$ cat config.mk
export PLATFORM = ihp-sg13g2
export DESIGN_NAME = register_dump_tx
export DESIGN_NICKNAME = d
export VERILOG_FILES = /design/src/rtl/register_dump_tx.sv
export SDC_FILE = /design/constraint.sdc
export NUM_CORES = 1
export LEC_CHECK = 0
export ABC_AREA = 0
export BUFFER_PORTS_ARGS = -buffer_cell sg13g2_buf_4
export CAP_MARGIN = 25
export CORE_MARGIN = 24
export CORE_UTILIZATION = 59
export CTS_CLUSTER_DIAMETER = 30
export CTS_CLUSTER_SIZE = 4
export DETAILED_ROUTE_END_ITERATION = 10
export GPL_TIMING_DRIVEN = 0
export PLACE_DENSITY = 0.88
export SKIP_LAST_GASP = 1
export SLEW_MARGIN = 10
export SYNTH_ARGS = -nofsm -noshare
export SYNTH_HDL_FRONTEND = slang
export SYNTH_SLANG_ARGS = --single-unit
$ cat constraint.sdc
create_clock -name clk -period 3.9 [get_ports clk]
set_input_delay 0.39 -clock clk [delete_from_list [all_inputs] [get_ports clk]]
set_output_delay 0.39 -clock clk [all_outputs]
set_load 0.01 [all_outputs]
$ cat src/rtl/register_dump_tx.sv
// register_dump_tx
// Streams a frame to a byte-wide UART transmitter: one header byte, then every
// register of the bank, least-significant byte first. The register is picked with
// reg_sel, and the bank returns its value on reg_val in the same cycle.
// The register is captured only in LOAD. Each byte is launched with a one-cycle
// tx_start pulse, and the next byte waits for the transmitter's tx_done_tick.

module register_dump_tx #(
   parameter int unsigned B      = 32,
   parameter int unsigned W      = 5,
   parameter int unsigned NREG   = 32,
   parameter logic [7:0]  HEADER = 8'hA5
) (
   input  logic         clk,
   input  logic         reset,
   input  logic         start,
   input  logic [B-1:0] reg_val,
   input  logic         tx_done_tick,
   output logic [W-1:0] reg_sel,
   output logic [7:0]   tx_data,
   output logic         tx_start,
   output logic         busy,
   output logic         done_tick
);

   localparam int unsigned   NBYTES    = B / 8;
   localparam int unsigned   CW        = (NBYTES > 1) ? $clog2(NBYTES) : 1;
   localparam logic [CW-1:0] LAST_BYTE = CW'(NBYTES - 1);
   localparam logic [W-1:0]  LAST_IDX  = W'(NREG - 1);

   typedef enum logic [2:0] {
      IDLE,
      HDR,
      HDR_WAIT,
      LOAD,
      SEND,
      WAIT,
      DONE
   } state_t;

   state_t        state_q, state_d;
   logic [W-1:0]  idx_q, idx_d;
   logic [W-1:0]  reg_sel_q, reg_sel_d;
   logic [CW-1:0] byte_cnt_q, byte_cnt_d;
   logic [B-1:0]  shreg_q, shreg_d;
   logic [7:0]    tx_data_q, tx_data_d;
   logic          tx_start_q, tx_start_d;
   logic          busy_q, busy_d;
   logic          done_tick_q, done_tick_d;

   // Next-state logic. The one-cycle pulses default low. Every other register holds its value.
   always_comb begin
      state_d     = state_q;
      idx_d       = idx_q;
      reg_sel_d   = reg_sel_q;
      byte_cnt_d  = byte_cnt_q;
      shreg_d     = shreg_q;
      tx_data_d   = tx_data_q;
      tx_start_d  = 1'b0;
      busy_d      = busy_q;
      done_tick_d = 1'b0;

      case (state_q)
         IDLE: begin
            if (start) begin
               idx_d      = '0;
               reg_sel_d  = '0;
               tx_data_d  = HEADER;
               tx_start_d = 1'b1;
               busy_d     = 1'b1;
               state_d    = HDR;
            end
         end
         HDR: begin
            state_d = HDR_WAIT;
         end
         HDR_WAIT: begin
            if (tx_done_tick) begin
               state_d = LOAD;
            end
         end
         LOAD: begin
            shreg_d    = reg_val;
            byte_cnt_d = '0;
            state_d    = SEND;
         end
         SEND: begin
            tx_data_d  = shreg_q[7:0];
            tx_start_d = 1'b1;
            state_d    = WAIT;
         end
         WAIT: begin
            if (tx_done_tick) begin
               if (byte_cnt_q != LAST_BYTE) begin
                  shreg_d    = shreg_q >> 8;
                  byte_cnt_d = byte_cnt_q + CW'(1);
                  state_d    = SEND;
               end else if (idx_q != LAST_IDX) begin
                  idx_d     = idx_q + W'(1);
                  reg_sel_d = idx_q + W'(1);
                  state_d   = LOAD;
               end else begin
                  // Raise done_tick here so that it is high during the DONE cycle itself.
                  done_tick_d = 1'b1;
                  state_d     = DONE;
               end
            end
         end
         DONE: begin
            busy_d  = 1'b0;
            state_d = IDLE;
         end
         default: begin
            state_d = IDLE;
         end
      endcase
   end

   // State and registered outputs. An asynchronous reset aborts any frame in progress.
   always_ff @(posedge clk or posedge reset) begin
      if (reset) begin
         state_q     <= IDLE;
         idx_q       <= '0;
         reg_sel_q   <= '0;
         byte_cnt_q  <= '0;
         shreg_q     <= '0;
         tx_data_q   <= '0;
         tx_start_q  <= 1'b0;
         busy_q      <= 1'b0;
         done_tick_q <= 1'b0;
      end else begin
         state_q     <= state_d;
         idx_q       <= idx_d;
         reg_sel_q   <= reg_sel_d;
         byte_cnt_q  <= byte_cnt_d;
         shreg_q     <= shreg_d;
         tx_data_q   <= tx_data_d;
         tx_start_q  <= tx_start_d;
         busy_q      <= busy_d;
         done_tick_q <= done_tick_d;
      end
   end

   assign reg_sel   = reg_sel_q;
   assign tx_data   = tx_data_q;
   assign tx_start  = tx_start_q;
   assign busy      = busy_q;
   assign done_tick = done_tick_q;

endmodule

==> results of run 1 <==
## cell type report
| type | instances | area share [%] |
|---|---|---|
| Timing Repair Buffer | 72 | 15.9 |
| Multi-Input combinational cell | 128 | 29.9 |
| Sequential cell | 53 | 46.3 |
| Buffer | 12 | 3.17 |
| Inverter | 21 | 2.04 |
| Clock buffer | 9 | 2.33 |
| Clock inverter | 3 | 0.291 |
## path summary, 6_finish.rpt
kind | end | start | slack, ps | cells after the start
setup / recovery | shreg_q[18] | state_q[1] | 2040 | 10
hold / removal | tx_data[0] | shreg_q[0] | 300 | 2
setup reg to reg | shreg_q[18] | state_q[1] | 2040 | 10
hold reg to reg | tx_data[0] | shreg_q[0] | 300 | 2
max in group asynchronous | byte_cnt_q[1] | reset | 2940 | 5
min in group asynchronous | shreg_q[28] | reset | 640 | 4
## power breakdown
part	internal (W)	switching (W)
clock	0.0000874	0.000113
combinational	0.000344	0.000219
sequential	0.00105	0.0000825
## sequential cells by signal, summed over array words and instances, names as in the netlist
register and count:
busy 1, byte_cnt_q 2, done_tick 1, reg_sel 5
shreg_q 32, state_q 3, tx_data 8, tx_start 1
## cell families after synthesis
kind of cell / share of synthesized area [%]
mux: 19.9
simple gates: 7.67
flops: 56.9
buf+inv: 6.40
compound gates: 9.13
## synthesized netlist by cell type, drive strengths merged
library cell	n	area, um^2
a21o	9	114
a21oi	7	68.9
a22oi	14	152
and2	12	109
and4	1	14.5
buf	12	178
dfrbpq	53	2600
inv	21	114
mux2	50	907
nand2	6	43.5
nand2b	3	27.2
nand3	1	9.07
nand3b	1	12.7
nand4	3	32.7
nor2	6	47.2
nor2b	3	27.2
o21ai	9	81.6
or2	3	27.2
## worst max-delay path: cells and delay by family (launching register included)
kind,cells,cell delay (ps)
simple gates,2,210
flops,1,200
mux,1,220
buf+inv,6,890
compound gates,1,230
## placed cells by master, fill, tap and decap left out, drive strengths merged
| cell | count |
|---|---|
| nand2b | 3 |
| nand3 | 1 |
| or2 | 3 |
| nand4 | 3 |
| dfrbpq | 53 |
| and4 | 1 |
| a21o | 9 |
| nand3b | 1 |
| nor2b | 3 |
| mux2 | 50 |
| a21oi | 7 |
| o21ai | 9 |
| inv | 24 |
| buf | 93 |
| nor2 | 6 |
| nand2 | 6 |
| a22oi | 14 |
| and2 | 12 |
## layer usage
layer | track usage [%] | wire length, um | vias up
Metal1 | - | - | 954
Metal2 | 15.6 | 4340 | 766
Metal3 | 9.82 | 3490 | 17
Metal4 | 0 | 52 | 0
Metal5 | 0 | 0 | -
## through the flow
stage / hold WS (ps) / area, um^2 / setup slack, ps / utilization, % / instances
final: 298 / 5600 / 2040 / 76.7 / 298
after global routing: 320 / 5600 / 1940 / 76.7 / 298
after CTS: 300 / 5600 / 2040 / 76.7 / 298
after detailed placement: 288 / 5460 / 2060 / 74.7 / 286
after global placement: 273 / 5300 / 2000 / 72.6 / 265
after floorplan: 263 / 4560 / 2370 / - / 214
==> metrics.cfg, run 1 <==
[cts]
cts-resized-gates = 0
clk_pin_slew_ps = 50
cts.sinks = 53
clockRootBuffer = buf_4
holdBufCountCts = 0
clk_latency_ps = 230
cts_setup_buffers = 0
clockBufferDepth = 2
cts_tree = built
cts_max_level = 3
numCtsBuffers = 9

[power]
peakVddDrop_v = 0.00413
leakagePower_nw = 153
power_w = 0.00190
power_per_cell_area_nw_per_um2 = 339

[yosys]
synth.net_count = 250
synth-seq-cells = 53
avgSynthCellArea_um2 = 21.3
synth-seq-area-share_pct = 56.9
synth_cells = 214
syn_area_um2 = 4560
synth.distinct_cells = 23
yosys_warnings = 1

[job]
cap_violations = 0

[grt]
track_usage_pct = 6.19
antenna_found_initial = 0
overflow = 0
grt_max_degree = 9
grt_pass1_vias = 1857
grt_pass1_wl_um = 12300

[setup_path]
worstPathCellList = buf_8 > buf_1 > nand3b_1 > buf_4 > buf_1 > nor2_2 > a21oi_2 > buf_8 > buf_1 > mux2_1
slowest_stage = a21oi_2
critPathMaxStageDelay_ps = 230
crit_arrival_ps = 1970
cp_max_fo = 8
cp-start-kind = flop
crit_required_ps = 4020
critPathCaptureType = flop
path_class = reg -> reg
cpMostUsedCell = buf_1

[timing]
grt_setup_unrepaired = no
tns_ps = 0
slew_headroom_pct = 90.4
slew_violations = 0
timing.final.crit_period_ps = 1860
setup_viol = 0
hold_viol_final = 0
worst_pin_slew_ps = 241
fmax_mhz = 539
drv_fanout = 0
final.setup_skew_ps = 5.79
min_period_over_period_pct = 47.6

[drt]
wl_per_cell_um = 26.4
dr.pass1.iters = 4
drc = 0
first_iter_violations = 72
viasPerCell = 5.83
vias = 1737
route.antenna.remaining_nets = 0
wl_um = 7880

[place]
io_buffers = 51
dpl.hpwl_um = 6420
globalplace.congestion = 0.486

[die]
die_w_um = 136
num_tap_cells = 0
core_um2 = 7300
rows = 22
die_area_um2 = 18500
initial_core_util_pct = 62.5
num_io_pins = 52
die_h_um = 136

[cells_and_area]
drive_gt1_share_pct = 23.2
num-fill-cells = 290
nNetsFinal = 333
regArea_um2 = 2600
multi_input_area_um2 = 1670
antenna_cells = 0
synthToLayoutAreaGrowth_pct = 22.8

[outcome]
status = completed

[hold_path]
holdCritPathClass = reg -> reg

No activity file was read; power rests on OpenSTA's default activity.
==> run 2, diff against run 1 <==
CORE_UTILIZATION = 50   (was 59)
PLACE_DENSITY = 0.8   (was 0.88)
clock period = 1.7 ns   (was 3.9 ns; I/O delays follow)
==> run 2 against run 1 <==
  * Die area up 11%
  * Utilization down 12 points
  * Combinational power up 130%
  * Worst setup slack worse by 1900 ps
  * Power up 130%
  * Via count down 1.2%
  * Non-clock buffer count up 2
  * Flip-flop and latch count unchanged
  * Cell count up 0.67%
  * Fmax up 17%
  * Global-route usage down 0.45 points
==> metrics.cfg, run 2 (synthesized netlist as in run 1, its figures left out) <==
[setup_path]
slowest_stage = dfrbpq_1  ; was a21oi_2
critPathCaptureType = flop  ; unchanged
path_class = reg -> reg  ; unchanged
cp_top_family = buffers and inverters  ; unchanged
cp_max_fo = 8  ; unchanged
cpMostUsedCell = buf_8  ; was buf_1
worstPathCellList = buf_8 > buf_1 > nand3b_1 > buf_4 > buf_2 > nor2_2 > a21oi_2 > buf_8 > buf_8 > buf_1 > mux2_1  ; was buf_8 > buf_1 > nand3b_1 > buf_4 > buf_1 > nor2_2 > a21oi_2 > buf_8 > buf_1 > mux2_1
cp-start-kind = flop  ; unchanged
crit_required_ps = 1820  ; was 4020 ps
crit_arrival_ps = 1710  ; was 1970 ps
reg2reg_slack_ps = 120  ; was 2040 ps
critPathBufInv = 7  ; was 6
critPathMaxStageDelay_ps = 200  ; was 230 ps

[hold_path]
holdCritPathClass = in -> reg  ; was reg -> reg

[grt]
grt_pass1_wl_um = 12500  ; was 12300 um
grt_pass1_vias = 1870  ; was 1857
track_usage_pct = 5.74  ; was 6.19%
overflow = 0  ; unchanged
antenna_found_initial = 0  ; unchanged
grt_max_degree = 9  ; unchanged

[cts]
numCtsBuffers = 9  ; unchanged
clockBufferDepth = 2  ; unchanged
clk_pin_slew_ps = 50  ; about the same
cts.sinks = 53  ; unchanged
clk_latency_ps = 240  ; was 230 ps
cts_tree = built  ; unchanged
cts_max_level = 3  ; unchanged
clockRootBuffer = buf_4  ; unchanged

[cells_and_area]
layout_commonest_cell = buf_4  ; unchanged
layout_common_cells = buf_4 (61), dfrbpq_1 (53), mux2_1 (50), inv_1 (24), buf_1 (23)  ; was buf_4 (61), dfrbpq_1 (53), mux2_1 (50), buf_1 (26), inv_1 (24)
largest_reg_flops = 32  ; unchanged
multi_input_area_um2 = 1670  ; unchanged
top_register = shreg_q  ; unchanged
regArea_um2 = 2600  ; unchanged
nNetsFinal = 335  ; was 333
synthToLayoutAreaGrowth_pct = 23.6  ; was 22.8%
antenna_cells = 0  ; unchanged
drive_gt1_share_pct = 24.7  ; was 23.2%
num-fill-cells = 422  ; was 290

[timing]
final.setup_skew_ps = 5.69  ; was 5.79 ps
setup_viol = 0  ; unchanged
tns_ps = 0  ; unchanged
grt_setup_unrepaired = no  ; unchanged
timing.hold.ws_ps = 148  ; was 298 ps
hold_viol_final = 0  ; unchanged
drv_fanout = 0  ; unchanged
timing.final.crit_period_ps = 1580  ; was 1860 ps
worst_pin_slew_ps = 241  ; about the same
fmax_mhz = 631  ; was 539 MHz
slew_violations = 0  ; unchanged
min_period_over_period_pct = 93.2  ; was 47.6%
slew_headroom_pct = 90.4  ; about the same

[power]
power_switching_w = 0.000944  ; was 0.000414 W
combPwrFrac_pct = 30.1  ; was 29.6%
power_w = 0.00438  ; was 0.00190 W
leakagePower_nw = 233  ; was 153 nW
power_frac_seq_pct = 59.4  ; was 59.8%
power_per_cell_area_nw_per_um2 = 777  ; was 339 nW/um^2
intPower_w = 0.00344  ; was 0.00149 W
peakVddDrop_v = 0.00614  ; was 0.00413 V
p_clk_share_pct = 10.5  ; was 10.6%
swShare_pct = 21.5  ; was 21.8%

[die]
die_area_um2 = 20600  ; was 18500 um^2
num_io_pins = 52  ; unchanged
num_tap_cells = 0  ; unchanged
die_w_um = 144  ; was 136 um
die_h_um = 144  ; was 136 um
core_um2 = 8670  ; was 7300 um^2
initial_core_util_pct = 52.7  ; was 62.5%
rows = 24  ; was 22

[drt]
dr.pass1.iters = 4  ; unchanged
wl_per_cell_um = 27.0  ; was 26.4 um
route.antenna.remaining_nets = 0  ; unchanged
wl_um = 8110  ; was 7880 um
vias = 1716  ; was 1737
drc = 0  ; unchanged
viasPerCell = 5.72  ; was 5.83
first_iter_violations = 105  ; was 72

[place]
globalplace.congestion = 0.471  ; was 0.486
dpl.hpwl_um = 6430  ; was 6420 um
io_buffers = 51  ; unchanged

[outcome]
status = completed  ; unchanged

[job]
cap_violations = 0  ; unchanged

run 2: cell types whose count changed in the layout (fill, tap and decap cells not counted):
cell,previous run,this run
buf_1,26,23
buf_8,5,6
buf_2,1,5
run 2: area by class of cell:
type | instances | area share (%)
Timing Repair Buffer | 74 | 16.5
Clock inverter | 3 | 0.289
Multi-Input combinational cell | 128 | 29.7
Inverter | 21 | 2.03
Buffer | 12 | 3.15
Sequential cell | 53 | 46.0
Clock buffer | 9 | 2.32
run 2: layer usage:
metal,track usage (%),up-vias,wire length [um]
Metal2,14.9,737,4500
Metal5,0,-,6
Metal1,-,954,-
Metal3,8.75,23,3540
Metal4,0,2,67
run 2: worst register-to-register path, stage delays in order (launching register included):
cell and delay (ps):
dfrbpq_1 200, buf_8 70, buf_1 150, nand3b_1 110, buf_4 100, buf_2 140, nor2_2 70, a21oi_2 80
buf_8 100, buf_8 70, buf_1 170, mux2_1 200
run 2: what timing repair did:
item,CTS,global route
resized for setup,2,2
pin swaps,1,0
hold buffers,0,0
endpoints found under the setup margin,24,28
setup buffers,2,0
run 2: final timing paths:
kind	from	end	depth (start not counted)
min in group asynchronous	reset	state_q[1]	4
setup reg to reg	state_q[1]	shreg_q[1]	11
max in group asynchronous	reset	shreg_q[4]	5
setup / recovery	state_q[1]	shreg_q[1]	11
hold reg to reg	shreg_q[7]	tx_data[7]	2
hold / removal	reg_val[30]	shreg_q[30]	3
run 2: metrics by stage:
stage / area, um^2 / util [%] / cells / worst slack, ps
6_report: 5640 / 65.1 / 300 / 116
5_1_grt: 5640 / 65.1 / 300 / 0.726
4_1_cts: 5640 / 65.1 / 300 / -8.79
3_5_place_dp: 5460 / 63.0 / 286 / -120
3_3_place_gp: 5300 / 61.2 / 265 / -3.90
2_1_floorplan: 4560 / - / 214 / 394
run 2: power by group through the flow:
stage,logic [W],clock network [W],registers (W)
after global placement,0.00120,0,0.00262
after global routing,0.00144,0.000531,0.00265
after detailed placement,0.00129,0,0.00263
after floorplan,0.000909,0,0.00259
final,0.00132,0.000461,0.00260
after CTS,0.00132,0.000478,0.00261
==> run 3, diff against run 2 <==
CAP_MARGIN = unset   (was 25)
CORE_UTILIZATION = 51   (was 50)
CTS_BUF_LIST = sg13g2_buf_4   (was unset)
PLACE_DENSITY = 0.81   (was 0.8)
==> run 3 against run 2 <==
  * Sequential share of layout area did not move
  * Routed wire length rose by 0.48%
  * Sequential power barely moved
  * First-iteration DRC count fell by 10%
  * Fmax rose by 1.3%
  * Utilization rose by 0.66 points
  * Clock skew rose by 1.4 ps
  * Worst setup slack improved by 20 ps
  * Via count rose by 0.82%
  * Die area fell by 1.3%
  * Cell count rose by 0.67%
  * Register-to-register slack improved by 20 ps
  * Critical endpoint is now shreg_q[12]
  * Largest power group unchanged
  * Highest routed layer is now Metal4
==> metrics.cfg, run 3 (synthesized netlist as in run 1, its figures left out) <==
[timing]
slew_violations = 0  ; unchanged
min_period_over_period_pct = 92.0  ; was 93.2%
timing.final.crit_period_ps = 1560  ; was 1580 ps
slew_headroom_pct = 90.5  ; was 90.4%
fmax_mhz = 639  ; was 631 MHz
setup_viol = 0  ; unchanged
fin_ws_ps = 136  ; was 116 ps
hold_viol_final = 0  ; unchanged
drv_fanout = 0  ; unchanged
worst_pin_slew_ps = 238  ; was 241 ps
final.setup_skew_ps = 7.05  ; was 5.69 ps
grt_setup_unrepaired = no  ; unchanged
tns_ps = 0  ; unchanged

[hold_path]
holdCritPathClass = in -> reg  ; unchanged
min-delay-start = reg_val[26]  ; was reg_val[30]
holdPathStages = 3  ; unchanged

[drt]
first_iter_violations = 94  ; was 105
viasPerCell = 5.73  ; was 5.72
route.antenna.remaining_nets = 0  ; unchanged
dr.pass1.iters = 4  ; unchanged
wl_metal2_um = 4720  ; was 4500 um
vias = 1730  ; was 1716
drc = 0  ; unchanged
wl_per_cell_um = 27.0  ; about the same
wl_metal3_um = 3340  ; was 3540 um
wl_um = 8150  ; was 8110 um
route.metal4.wl_um = 90  ; was 67 um

[grt]
track_usage_pct = 5.73  ; was 5.74%
grt_pass1_vias = 1891  ; was 1870
antenna_found_initial = 0  ; unchanged
overflow = 0  ; unchanged
grt_max_degree = 9  ; unchanged
grt_pass1_wl_um = 12600  ; was 12500 um

[cts]
clk_latency_ps = 230  ; was 240 ps
clockBufferDepth = 2  ; unchanged
holdBufCountCts = 0  ; unchanged
cts_tree = built  ; unchanged
cts.sinks = 53  ; unchanged
clockRootBuffer = buf_4  ; unchanged
numCtsBuffers = 9  ; unchanged
cts_max_level = 3  ; unchanged
clk_pin_slew_ps = 50  ; about the same

[outcome]
status = completed  ; unchanged

[power]
power_per_cell_area_nw_per_um2 = 777  ; about the same
power_w = 0.00439  ; was 0.00438 W
peakVddDrop_v = 0.00572  ; was 0.00614 V
leakagePower_nw = 222  ; was 233 nW

[place]
globalplace.congestion = 0.479  ; was 0.471
dpl.hpwl_um = 6740  ; was 6430 um
dp.cells = 286  ; unchanged
dp_slack_ps = -140  ; was -120 ps
io_buffers = 51  ; unchanged

[setup_path]
slowest_stage = dfrbpq_1  ; unchanged
reg2reg_slack_ps = 140  ; was 120 ps
r2r-start = state_q[0]  ; was state_q[1]
crit_arrival_ps = 1670  ; was 1710 ps
critPathMaxStageDelay_ps = 200  ; about the same
cp_max_fo = 8  ; unchanged
cp-start-kind = flop  ; unchanged
rr_worst_depth = 10  ; was 11
worstPathCellList = buf_8 > buf_1 > nand3b_1 > buf_4 > buf_2 > nor2_2 > a21oi_2 > buf_8 > buf_2 > mux2_1  ; was buf_8 > buf_1 > nand3b_1 > buf_4 > buf_2 > nor2_2 > a21oi_2 > buf_8 > buf_8 > buf_1 > mux2_1
critPathBufInv = 6  ; was 7
cp_top_family = buffers and inverters  ; unchanged
cp_num_cells = 10  ; was 11
cp-endpoint = shreg_q[12]  ; was shreg_q[1]
rr_endpoint = shreg_q[12]  ; was shreg_q[1]
path_class = reg -> reg  ; unchanged
crit_required_ps = 1810  ; was 1820 ps
startpoint = state_q[0]  ; was state_q[1]
critPathCaptureType = flop  ; unchanged

[cells_and_area]
top_register = shreg_q  ; unchanged
layout_common_cells = buf_4 (61), dfrbpq_1 (53), mux2_1 (50), buf_1 (25), inv_1 (24)  ; was buf_4 (61), dfrbpq_1 (53), mux2_1 (50), inv_1 (24), buf_1 (23)
antenna_cells = 0  ; unchanged
largest_reg_flops = 32  ; unchanged
final_cell_count_no_fill = 302  ; was 300
synthToLayoutAreaGrowth_pct = 23.6  ; unchanged
drive_gt1_share_pct = 24.5  ; was 24.7%
nNetsFinal = 337  ; was 335
layout_commonest_cell = buf_4  ; unchanged
fin_util_pct = 65.8  ; was 65.1%

[job]
cap_violations = 0  ; unchanged

[die]
num_io_pins = 52  ; unchanged
die_h_um = 143  ; was 144 um
core_um2 = 8580  ; was 8670 um^2
initial_core_util_pct = 53.2  ; was 52.7%
die_area_um2 = 20300  ; was 20600 um^2
rows = 24  ; unchanged
num_tap_cells = 0  ; unchanged
die_w_um = 143  ; was 144 um

[run 3: worst reg2reg max path, delay by kind of cell, from the launching register on]
kind	cells	stage delay, ps
and+or+nand+nor	2	230
muxes	1	160
buffers and inverters	6	710
AOI/OAI and AO/OA	1	150
DFF	1	200
[run 3: routing by layer]
layer   track usage (%)  up-vias  part of all wire [%]
Metal3             8.37       16                    41
Metal5                0        -                     0
Metal4                0        0                   1.1
Metal2             15.4      756                    58
Metal1                -      958                     -
[run 3: worst min-delay path by stage]
stage                   to
4_1_cts        shreg_q[26]
3_3_place_gp    tx_data[5]
2_1_floorplan   tx_data[0]
5_1_grt        shreg_q[29]
3_5_place_dp    tx_data[7]
6_report       shreg_q[26]
[run 3: area by class of cell]
cell class,instances,area [um^2]
timing repair buffer,76,931
multi-input combinational,128,1670
clock buffer,9,131
fill,427,2940
buffer,12,178
clock inverter,3,16.3
inverter,21,114
sequential,53,2600
[run 3: through the flow]
step	hold WS (ps)	area (um^2)
final	159	5640
after global routing	139	5640
after CTS	151	5620
after detailed placement	278	5460
after global placement	273	5300
after floorplan	263	4560
[run 3: power breakdown]
part	switching, W	total, W	internal, W
clock network	0.000260	0.000461	0.000201
logic	0.000501	0.00131	0.000811
registers	0.000194	0.00261	0.00242
total	0.000955	0.00439	0.00343
[run 3: timing repair]
item                       CTS  global route
pin swaps                    1             1
setup endpoints to repair   24            24
setup buffers                2             2
resized for setup            3             2
